`config.mk`:
```
export PLATFORM = ihp-sg13g2
export DESIGN_NAME = input_stream_packer_flat
export DESIGN_NICKNAME = d
export VERILOG_FILES = /design/src/rtl/input_stream_packer_pkg.sv /design/src/rtl/input_stream_packer_if.sv /design/src/rtl/input_stream_packer.sv /design/src/flat_wrapper.sv
export SDC_FILE = /design/constraint.sdc
export NUM_CORES = 1
export LEC_CHECK = 0
export BUFFER_PORTS_ARGS = -buffer_cell sg13g2_buf_2
export CORE_MARGIN = 20
export CORE_UTILIZATION = 57
export CTS_BUF_LIST = sg13g2_buf_16
export DETAILED_ROUTE_END_ITERATION = 8
export PLACE_DENSITY = 0.94
export SYNTH_ARGS = -nofsm -noshare
export SYNTH_HDL_FRONTEND = slang
export SYNTH_SLANG_ARGS = --single-unit
```
`constraint.sdc`:
```
create_clock -name clk_i -period 9.19 [get_ports clk_i]
set_input_delay 1.3785 -clock clk_i [delete_from_list [all_inputs] [get_ports clk_i]]
set_output_delay 1.3785 -clock clk_i [all_outputs]
set_load 0.05 [all_outputs]
```
`src/rtl/input_stream_packer_pkg.sv`:
```
// Shared load/store path types: FSM state enums and the width-ratio check used by
// the narrow-to-wide packer and the wide-to-narrow splitter.
package input_stream_packer_pkg;

  typedef enum logic {FILL, DRAIN} packer_state_t;

  typedef enum logic {LOAD, EMIT} splitter_state_t;

  // Narrow width must be whole bytes and divide the wide width at least twice.
  function automatic bit width_ratio_ok(input int unsigned bw_narrow,
                                        input int unsigned bw_wide);
    if (bw_narrow == 0) return 1'b0;
    if (bw_narrow % 8 != 0) return 1'b0;
    if (bw_wide % bw_narrow != 0) return 1'b0;
    return (bw_wide / bw_narrow) >= 2;
  endfunction

endpackage

```
`src/rtl/input_stream_packer_if.sv`:
```
// HWPE stream interface: data with byte strobes under a valid/ready handshake.
interface hwpe_stream_intf_stream #(
    parameter int unsigned DataWidth = 32
);
    logic [DataWidth-1:0]   data;
    logic [DataWidth/8-1:0] strb;
    logic                   valid;
    logic                   ready;

    modport source (output data, output strb, output valid, input ready);
    modport sink   (input data, input strb, input valid, output ready);
    modport master (output data, output strb, output valid, input ready);
    modport slave  (input data, input strb, input valid, output ready);
endinterface

```
`src/rtl/input_stream_packer.sv`:
```
// Narrow-to-wide stream packer: gathers N narrow beats LSB-first into one wide word,
// with an optional flush that closes a partially filled word.
module input_stream_packer
  import input_stream_packer_pkg::*;
#(
    parameter int unsigned BW_IN  = 32,
    parameter int unsigned BW_OUT = 128
) (
    input  logic                          clk_i,
    input  logic                          rst_i,
    input  logic                          clear_i,
    input  logic                          flush_i,
    hwpe_stream_intf_stream.sink          stream_i,
    hwpe_stream_intf_stream.source        stream_o
);

    localparam int unsigned N     = BW_OUT / BW_IN;
    localparam int unsigned CntW  = (N > 1) ? $clog2(N) : 1;
    localparam int unsigned SbIn  = BW_IN / 8;
    localparam int unsigned SbOut = BW_OUT / 8;

    if (!width_ratio_ok(BW_IN, BW_OUT)) begin : g_bad_width
        $error("input_stream_packer: invalid BW_IN/BW_OUT ratio");
    end

    packer_state_t     state_q, state_d;
    logic [CntW-1:0]   cnt_q, cnt_d;
    logic [BW_OUT-1:0] buf_q, buf_d;
    logic [SbOut-1:0]  strb_q, strb_d;

    always_comb begin
        state_d        = state_q;
        cnt_d          = cnt_q;
        buf_d          = buf_q;
        strb_d         = strb_q;
        stream_i.ready = 1'b1;

        unique case (state_q)
            FILL: begin
                if (stream_i.valid) begin
                    buf_d[cnt_q*BW_IN +: BW_IN] = stream_i.data;
                    strb_d[cnt_q*SbIn +: SbIn]  = stream_i.strb;
                    if (cnt_q == CntW'(N - 1)) begin
                        state_d = DRAIN;
                        cnt_d   = '0;
                    end else begin
                        cnt_d = cnt_q + 1'b1;
                    end
                end
                // Flush only when the word holds at least one lane after this accept.
                if (flush_i && state_d == FILL && (stream_i.valid || cnt_q != '0)) begin
                    state_d = DRAIN;
                    cnt_d   = '0;
                end
            end
            DRAIN: begin
                // Pass-through ready keeps a full-rate input bubble-free across emission.
                stream_i.ready = stream_o.ready;
                if (stream_o.ready) begin
                    state_d = FILL;
                    buf_d   = '0;
                    strb_d  = '0;
                    cnt_d   = '0;
                    if (stream_i.valid) begin
                        buf_d[BW_IN-1:0] = stream_i.data;
                        strb_d[SbIn-1:0] = stream_i.strb;
                        cnt_d            = CntW'(1);
                    end
                end
            end
            default: state_d = FILL;
        endcase
    end

    always_ff @(posedge clk_i or posedge rst_i) begin
        if (rst_i) begin
            state_q <= FILL;
            cnt_q   <= '0;
            buf_q   <= '0;
            strb_q  <= '0;
        end else if (clear_i) begin
            state_q <= FILL;
            cnt_q   <= '0;
            buf_q   <= '0;
            strb_q  <= '0;
        end else begin
            state_q <= state_d;
            cnt_q   <= cnt_d;
            buf_q   <= buf_d;
            strb_q  <= strb_d;
        end
    end

    assign stream_o.valid = (state_q == DRAIN);
    assign stream_o.data  = buf_q;
    assign stream_o.strb  = strb_q;

endmodule

```
`src/flat_wrapper.sv`:
```
// flat-port wrapper written by rule: the top's interface ports become plain ports
module input_stream_packer_flat import input_stream_packer_pkg::*;
#(
    parameter int unsigned BW_IN  = 32,
    parameter int unsigned BW_OUT = 128
)
  (clk_i, rst_i, clear_i, flush_i, stream_i_data, stream_i_strb, stream_i_valid, stream_i_ready, stream_o_data, stream_o_strb, stream_o_valid, stream_o_ready);
  hwpe_stream_intf_stream #(.DataWidth(BW_IN)) stream_i_i ();
  hwpe_stream_intf_stream #(.DataWidth(BW_OUT)) stream_o_i ();
  input  logic clk_i;
  input  logic rst_i;
  input  logic clear_i;
  input  logic flush_i;
  input wire logic [$bits(stream_i_i.data)-1:0] stream_i_data;
  input wire logic [$bits(stream_i_i.strb)-1:0] stream_i_strb;
  input wire logic [$bits(stream_i_i.valid)-1:0] stream_i_valid;
  output wire logic [$bits(stream_i_i.ready)-1:0] stream_i_ready;
  output wire logic [$bits(stream_o_i.data)-1:0] stream_o_data;
  output wire logic [$bits(stream_o_i.strb)-1:0] stream_o_strb;
  output wire logic [$bits(stream_o_i.valid)-1:0] stream_o_valid;
  input wire logic [$bits(stream_o_i.ready)-1:0] stream_o_ready;
  assign stream_i_i.data = stream_i_data;
  assign stream_i_i.strb = stream_i_strb;
  assign stream_i_i.valid = stream_i_valid;
  assign stream_i_ready = stream_i_i.ready;
  assign stream_o_data = stream_o_i.data;
  assign stream_o_strb = stream_o_i.strb;
  assign stream_o_valid = stream_o_i.valid;
  assign stream_o_i.ready = stream_o_ready;
  input_stream_packer #(.BW_IN(BW_IN), .BW_OUT(BW_OUT)) u_core (.clk_i(clk_i), .rst_i(rst_i), .clear_i(clear_i), .flush_i(flush_i), .stream_i(stream_i_i), .stream_o(stream_o_i));
endmodule
```
==> impl_metrics.tcl, run 1 <==
set metrics [dict create \
    run_status "finished, violations left" \
    violations "max-fanout violations" \
    clockBufferDepth 3 \
    slew_viol_final 0 \
    p_per_area_nw_per_um2 137 \
    drc 0 \
    track_usage 0.112 \
    startpoint "stream_o_ready" \
    r2r_end "u_core.stream_o.data[77]" \
    r2r_start "u_core.stream_o.valid" \
    use_metal3 0.164 \
    yosysWarnings 1 \
    finalSetupViolations 0 \
    grt_max_degree 17 \
    cts_tree "done" \
    drv_fanout 1 \
    cts_sinks 147 \
    path_depth 3 \
    first_global_vias 5317 \
    cp-endpoint "stream_i_ready" \
    die_area_um2 33100 \
    hold_viol 0 \
    cts_buffers 49 \
    place_inst 803 \
    wl_per_cell_um 32.6 \
    layout_commonest_cell "buf_2" \
    dieHeight_um 182 \
    cp_slowest_cell "buf_2" \
    end_kind "primary output" \
    worstSetupStartpointType "input pin" \
    finalSetupTns_ns 0 \
    top_usage_layer "Metal2" \
    layout_min_cycle_time_ns 3.14 \
    die_x_um 182 \
    drtPass1Iterations 5 \
    worst-setup-path-type "input pin to primary output" \
    arrival_ns 1.76 \
    antenna_found_initial 0 \
    final_area_um2 15000 \
    drive_above_1_share 0.317 \
    gr-total-overflow 0 \
    taps 0 \
    drt_iter0_drc 352 \
    skew_ns 0.0110 \
    syn_inst 588 \
    metal2_usage 0.298 \
    final_cell_count_no_fill 865 \
    hpwl_um 19500 \
    netlist_area_um2 11500 \
    ys_seq_elements 147 \
    crit_required_ns 7.81 \
    totalWireLength_um 28200 \
    min_path_type "flip-flop to flip-flop" \
    irDropWorstVdd_mv 4.23 \
    port_buffers 187 \
    grt_pass1_wl_um 41500 \
    post-route-period-util 0.341 \
    path_max_fanout 6 \
    rows 36 \
    tightest_slew_ns 0.424 \
    dr_total_vias 5321 \
    via_per_inst 6.15 \
    post-cts-setup-buffer-count 0 \
    yosysSeqAreaShare 0.628 \
    fmax_mhz 319 \
    holdBufCountCts 0 \
    insertion_delay_ns 0.29 \
    power.leakage_nw 417 \
    start_util 0.595 \
    final_cell_mix "buf_2, dfrbpq_1, inv_1, nand2_1, o21ai_1" \
    r2r_cells 8 \
    cpPeakStageDelay_ns 0.16 \
    critPathBufInv 2 \
    path_cells "buf_2, nand2b_1, buf_2" \
    crit_top_cell "buf_2" \
    r2r_slack_ns 7.31 \
    post_cts_resized 0 \
    syn_nets 630 \
    grt_util_metal4 0.00297 \
    synth_cell_types 29 \
    ant_nets 0 \
    dpl-instance-area_um2 12700 \
    area_growth_pct 31.2 \
    n_antenna_cell 0 \
    slew_headroom 0.831 \
    cts_root_buffer "buf_16" \
    maxCapViolations 0 \
    core_um2 19300 \
    cts_htree_levels 5 \
    rsz0062_at_grt "false" \
    nets 896 \
    path_clk_slew_ns 0.02 \
    io-pin-count 188 \
    gp_congestion 0.576 \
    syn_avg_cell_area_um2 19.5 \
    fin_util 0.780 \
    cp_top_family "buffers and inverters" \
]
## state kept, by name (all words and copies together) (netlist names)
name,count
u_core.stream_o.valid,1
u_core.stream_o.strb,16
u_core.cnt_q,2
u_core.stream_o.data,128
## worst reg2reg max path, stage by stage (launching register included)
cell and delay (ns):
dfrbpq_1 0.21, buf_1 0.14, buf_1 0.17, a21o_1 0.19, nand2b_1 0.22, buf_1 0.24, buf_1 0.24, buf_1 0.24
o21ai_1 0.11
## how the worst min path moves through the flow
stage | start | to | slack, ns | depth (start not counted)
6_report | u_core.stream_o.data[61] | u_core.stream_o.data[61] | 0.28 | 2
5_1_grt | u_core.stream_o.data[63] | u_core.stream_o.data[63] | 0.30 | 2
4_1_cts | u_core.stream_o.data[61] | u_core.stream_o.data[61] | 0.28 | 2
3_5_place_dp | u_core.stream_o.data[52] | u_core.stream_o.data[52] | 0.28 | 2
3_3_place_gp | u_core.stream_o.data[41] | u_core.stream_o.data[41] | 0.27 | 2
2_1_floorplan | u_core.stream_o.data[36] | u_core.stream_o.data[36] | 0.40 | 2
## kinds of logic after synthesis
| kind of cell | count (synthesis) | synth area share |
|---|---|---|
| compound gates | 157 | 0.138 |
| xor+xnor | 1 | 0.00127 |
| buf+inv | 151 | 0.132 |
| flops | 147 | 0.628 |
| mux | 2 | 0.00333 |
| simple gates | 130 | 0.0971 |
## area by class of cell
| type | instances | area (um^2) |
|---|---|---|
| clock buffers | 49 | 2220 |
| multi-input cells | 290 | 2750 |
| flip-flops and latches | 147 | 7200 |
| repair buffers | 255 | 2190 |
| fillers | 681 | 4230 |
| inverters | 111 | 604 |
| clock inverters | 13 | 70.8 |
## power breakdown
group          switching, mW  internal [mW]
registers            0.00705          0.892
logic                 0.0795         0.0270
clock network          0.274          0.775
total                  0.360           1.69
## Yosys cell counts
cell type | instances | share of area
nor3_1 | 1 | 0.00079
inv_1 | 111 | 0.053
buf_2 | 3 | 0.0024
buf_16 | 5 | 0.020
nor2_2 | 1 | 0.00095
and4_1 | 2 | 0.0025
a221oi_1 | 2 | 0.0025
nand2_1 | 80 | 0.051
o21ai_1 | 75 | 0.059
xor2_1 | 1 | 0.0013
a21oi_1 | 4 | 0.0032
a22oi_1 | 73 | 0.069
and3_1 | 1 | 0.0011
and2_1 | 2 | 0.0016
or3_2 | 1 | 0.0013
a21oi_2 | 2 | 0.0025
nand2b_1 | 3 | 0.0024
a21o_1 | 1 | 0.0011
mux2_1 | 1 | 0.0016
buf_8 | 21 | 0.043
dfrbpq_1 | 147 | 0.63
buf_4 | 11 | 0.014
nor2b_1 | 1 | 0.00079
nand3_1 | 1 | 0.00079
and2_2 | 1 | 0.00095
nor2_1 | 4 | 0.0025
nor2b_2 | 2 | 0.0022
mux2_2 | 1 | 0.0017
nand2_2 | 30 | 0.029
## per-stage QoR
stage | setup slack (ns) | hold WS [ns] | total power, mW
floorplan | 5.10 | 0.404 | 0.986
global placement | 6.07 | 0.270 | 1.00
detailed placement | 6.06 | 0.275 | 1.01
CTS | 6.05 | 0.282 | 2.06
global route | 6.02 | 0.297 | 2.09
finish | 6.05 | 0.280 | 2.05
## metal layers
metal   part of all wire  vias to the layer above  routed length, um
Metal5                 0                        -                  0
Metal4             0.047                        0               1340
Metal3              0.42                      230              11900
Metal2              0.53                     2515              15000
Metal1                 -                     2576                  -
Power figures use the tool's default switching activity.
==> run 2, diff against run 1 <==
--- a/config.mk
+++ b/config.mk
@@ -7,10 +7,10 @@
 export LEC_CHECK = 0
 export BUFFER_PORTS_ARGS = -buffer_cell sg13g2_buf_2
 export CORE_MARGIN = 20
-export CORE_UTILIZATION = 57
+export CORE_UTILIZATION = 53
 export CTS_BUF_LIST = sg13g2_buf_16
 export DETAILED_ROUTE_END_ITERATION = 8
-export PLACE_DENSITY = 0.94
+export PLACE_DENSITY = 0.88
 export SYNTH_ARGS = -nofsm -noshare
 export SYNTH_HDL_FRONTEND = slang
 export SYNTH_SLANG_ARGS = --single-unit
==> constraint.sdc (replaced) <==
create_clock -name clk_i -period 2.95 [get_ports clk_i]
set_input_delay 0.4425 -clock clk_i [delete_from_list [all_inputs] [get_ports clk_i]]
set_output_delay 0.4425 -clock clk_i [all_outputs]
set_load 0.05 [all_outputs]
==> run 2 against run 1 <==
  * The flow still finishes with violations (max-fanout violations)
  * Total power rose to 3.1 times the previous value
  * Clock skew down 0.0056 ns
  * Sequential power rose to 3.1 times the previous value
  * Register-to-register slack got worse by 6.1 ns
  * Cell count is 0.69% higher
  * Utilization down 6.5 points
  * Sequential share of layout area decreased by 0.17 points
  * Clock power rose to 3.1 times the previous value
  * Die area rose by 5.9%
  * Largest power group unchanged
==> impl_metrics.tcl, run 2 (synthesized netlist as in run 1, its figures left out) <==
set metrics [dict create \
    dr_wl_metal3_um 11200 \
    drt_iter0_drc 280 \
    fmax_mhz 580 \
    grt_max_degree 17 \
    wl_per_cell_um 29.6 \
    track_usage 0.0976 \
    final_area_um2 15100 \
    gr-total-overflow 0 \
    io-pin-count 188 \
    rsz0062_at_grt "false" \
    irDropWorstVdd_mv 9.36 \
    totalWireLength_um 25800 \
    post_cts_resized 0 \
    path_max_fanout 8 \
    arrival_ns 1.88 \
    drtPass1Iterations 5 \
    layout_commonest_cell "buf_2" \
    fin_util 0.715 \
    final_cell_count_no_fill 871 \
    top_usage_layer "Metal2" \
    start_util 0.543 \
    maxCapViolations 0 \
    run_status "finished, violations left" \
    path_clk_slew_ns 0.02 \
    skew_ns 0.00544 \
    rows 38 \
    violations "max-fanout violations" \
    final_cell_mix "buf_2, dfrbpq_1, inv_1, nand2_1, o21ai_1" \
    core_um2 21100 \
    worst_slack_ns 1.23 \
    crit_required_ns 3.11 \
    ant_nets 0 \
    hpwl_um 19600 \
    first_global_vias 5254 \
    drive_above_1_share 0.320 \
    grt_util_metal4 0.000389 \
    n_fill_cell 888 \
    port_buffers 187 \
    via_per_inst 5.91 \
    holdBufCountCts 0 \
    die_x_um 187 \
    nets 902 \
    post-route-period-util 0.584 \
    cts_htree_levels 5 \
    post-cts-setup-buffer-count 0 \
    gp_congestion 0.555 \
    cts_root_buffer "buf_16" \
    antenna_found_initial 0 \
    grt_pass1_wl_um 38500 \
    min_path_type "flip-flop to flip-flop" \
    finalSetupViolations 0 \
    hold_viol 0 \
    finalSetupTns_ns 0 \
    drv_fanout 1 \
    taps 0 \
    p_per_area_nw_per_um2 422 \
    slew_viol_final 0 \
    largest_reg_flops 128 \
    worst-setup-path-type "flip-flop to flip-flop" \
    slew_headroom 0.869 \
    tightest_slew_ns 0.330 \
    dieHeight_um 187 \
    cts_buffers 49 \
    area_growth_pct 31.6 \
    metal2_usage 0.246 \
    dr_total_vias 5146 \
    layout_min_cycle_time_ns 1.72 \
    cts_sinks 147 \
    end_kind "flip-flop" \
    cts_tree "done" \
    worstSetupStartpointType "flip-flop" \
    multi_input_area_um2 2750 \
    die_area_um2 35000 \
    dpl_worst_slack_ns 1.19 \
    n_antenna_cell 0 \
    place_inst 809 \
    dpl-instance-area_um2 12800 \
    insertion_delay_ns 0.28 \
    drc 0 \
    seqCellArea_um2 7200 \
    wl_metal2_um 13900 \
    wl_metal4_um 472 \
    use_metal3 0.154 \
    clockBufferDepth 3 \
    power.leakage_nw 514 \
]
## run 2: cell types whose count changed in the layout (fill, tap and decap cells not counted)
cell,before,now
buf_1,68,70
inv_1,124,123
buf_2,187,191
inv_2,0,1
## run 2: metrics by stage
stage                     hold WS (ns)  total power, mW
after floorplan                  0.404             3.06
after global placement           0.270             3.13
after detailed placement         0.278             3.14
after CTS                        0.283             6.38
after global routing             0.290             6.51
final                            0.280             6.37
## run 2: path summary, 6_finish.rpt
kind                       slack [ns]                   endpoint                startpoint  cells past startpoint
max                              1.23  u_core.stream_o.data[114]     u_core.stream_o.valid                      8
min                              0.28   u_core.stream_o.data[43]  u_core.stream_o.data[43]                      2
max reg2reg                      1.23  u_core.stream_o.data[114]     u_core.stream_o.valid                      8
min reg2reg                      0.28   u_core.stream_o.data[43]  u_core.stream_o.data[43]                      2
max in group asynchronous        1.65   u_core.stream_o.data[99]                     rst_i                      6
min in group asynchronous        0.44  u_core.stream_o.data[115]                     rst_i                      2
## run 2: where the power goes
part	internal (mW)	switching, mW
Combinational	0.0864	0.242
Sequential	2.78	0.0225
Clock	2.42	0.827
Total	5.28	1.09
## run 2: layout make-up
cell class              instances  area share
multi-input cells             290       0.182
repair buffers                261       0.149
flip-flops and latches        147       0.477
clock inverters                13     0.00469
inverters                     111      0.0402
clock buffers                  49       0.147
## run 2: worst max-delay path, stage by stage, from the launching register on
cell      delay (ns)
dfrbpq_1        0.23
buf_1           0.17
a21o_1          0.18
a21oi_1         0.28
buf_1           0.22
buf_1           0.15
buf_1           0.19
a22oi_1         0.12
inv_1           0.05
## run 2: metal layers
metal | share of wire | vias up
Metal1 | - | 2587
Metal2 | 0.54 | 2431
Metal3 | 0.44 | 120
Metal4 | 0.018 | 8
Metal5 | 0.0067 | -
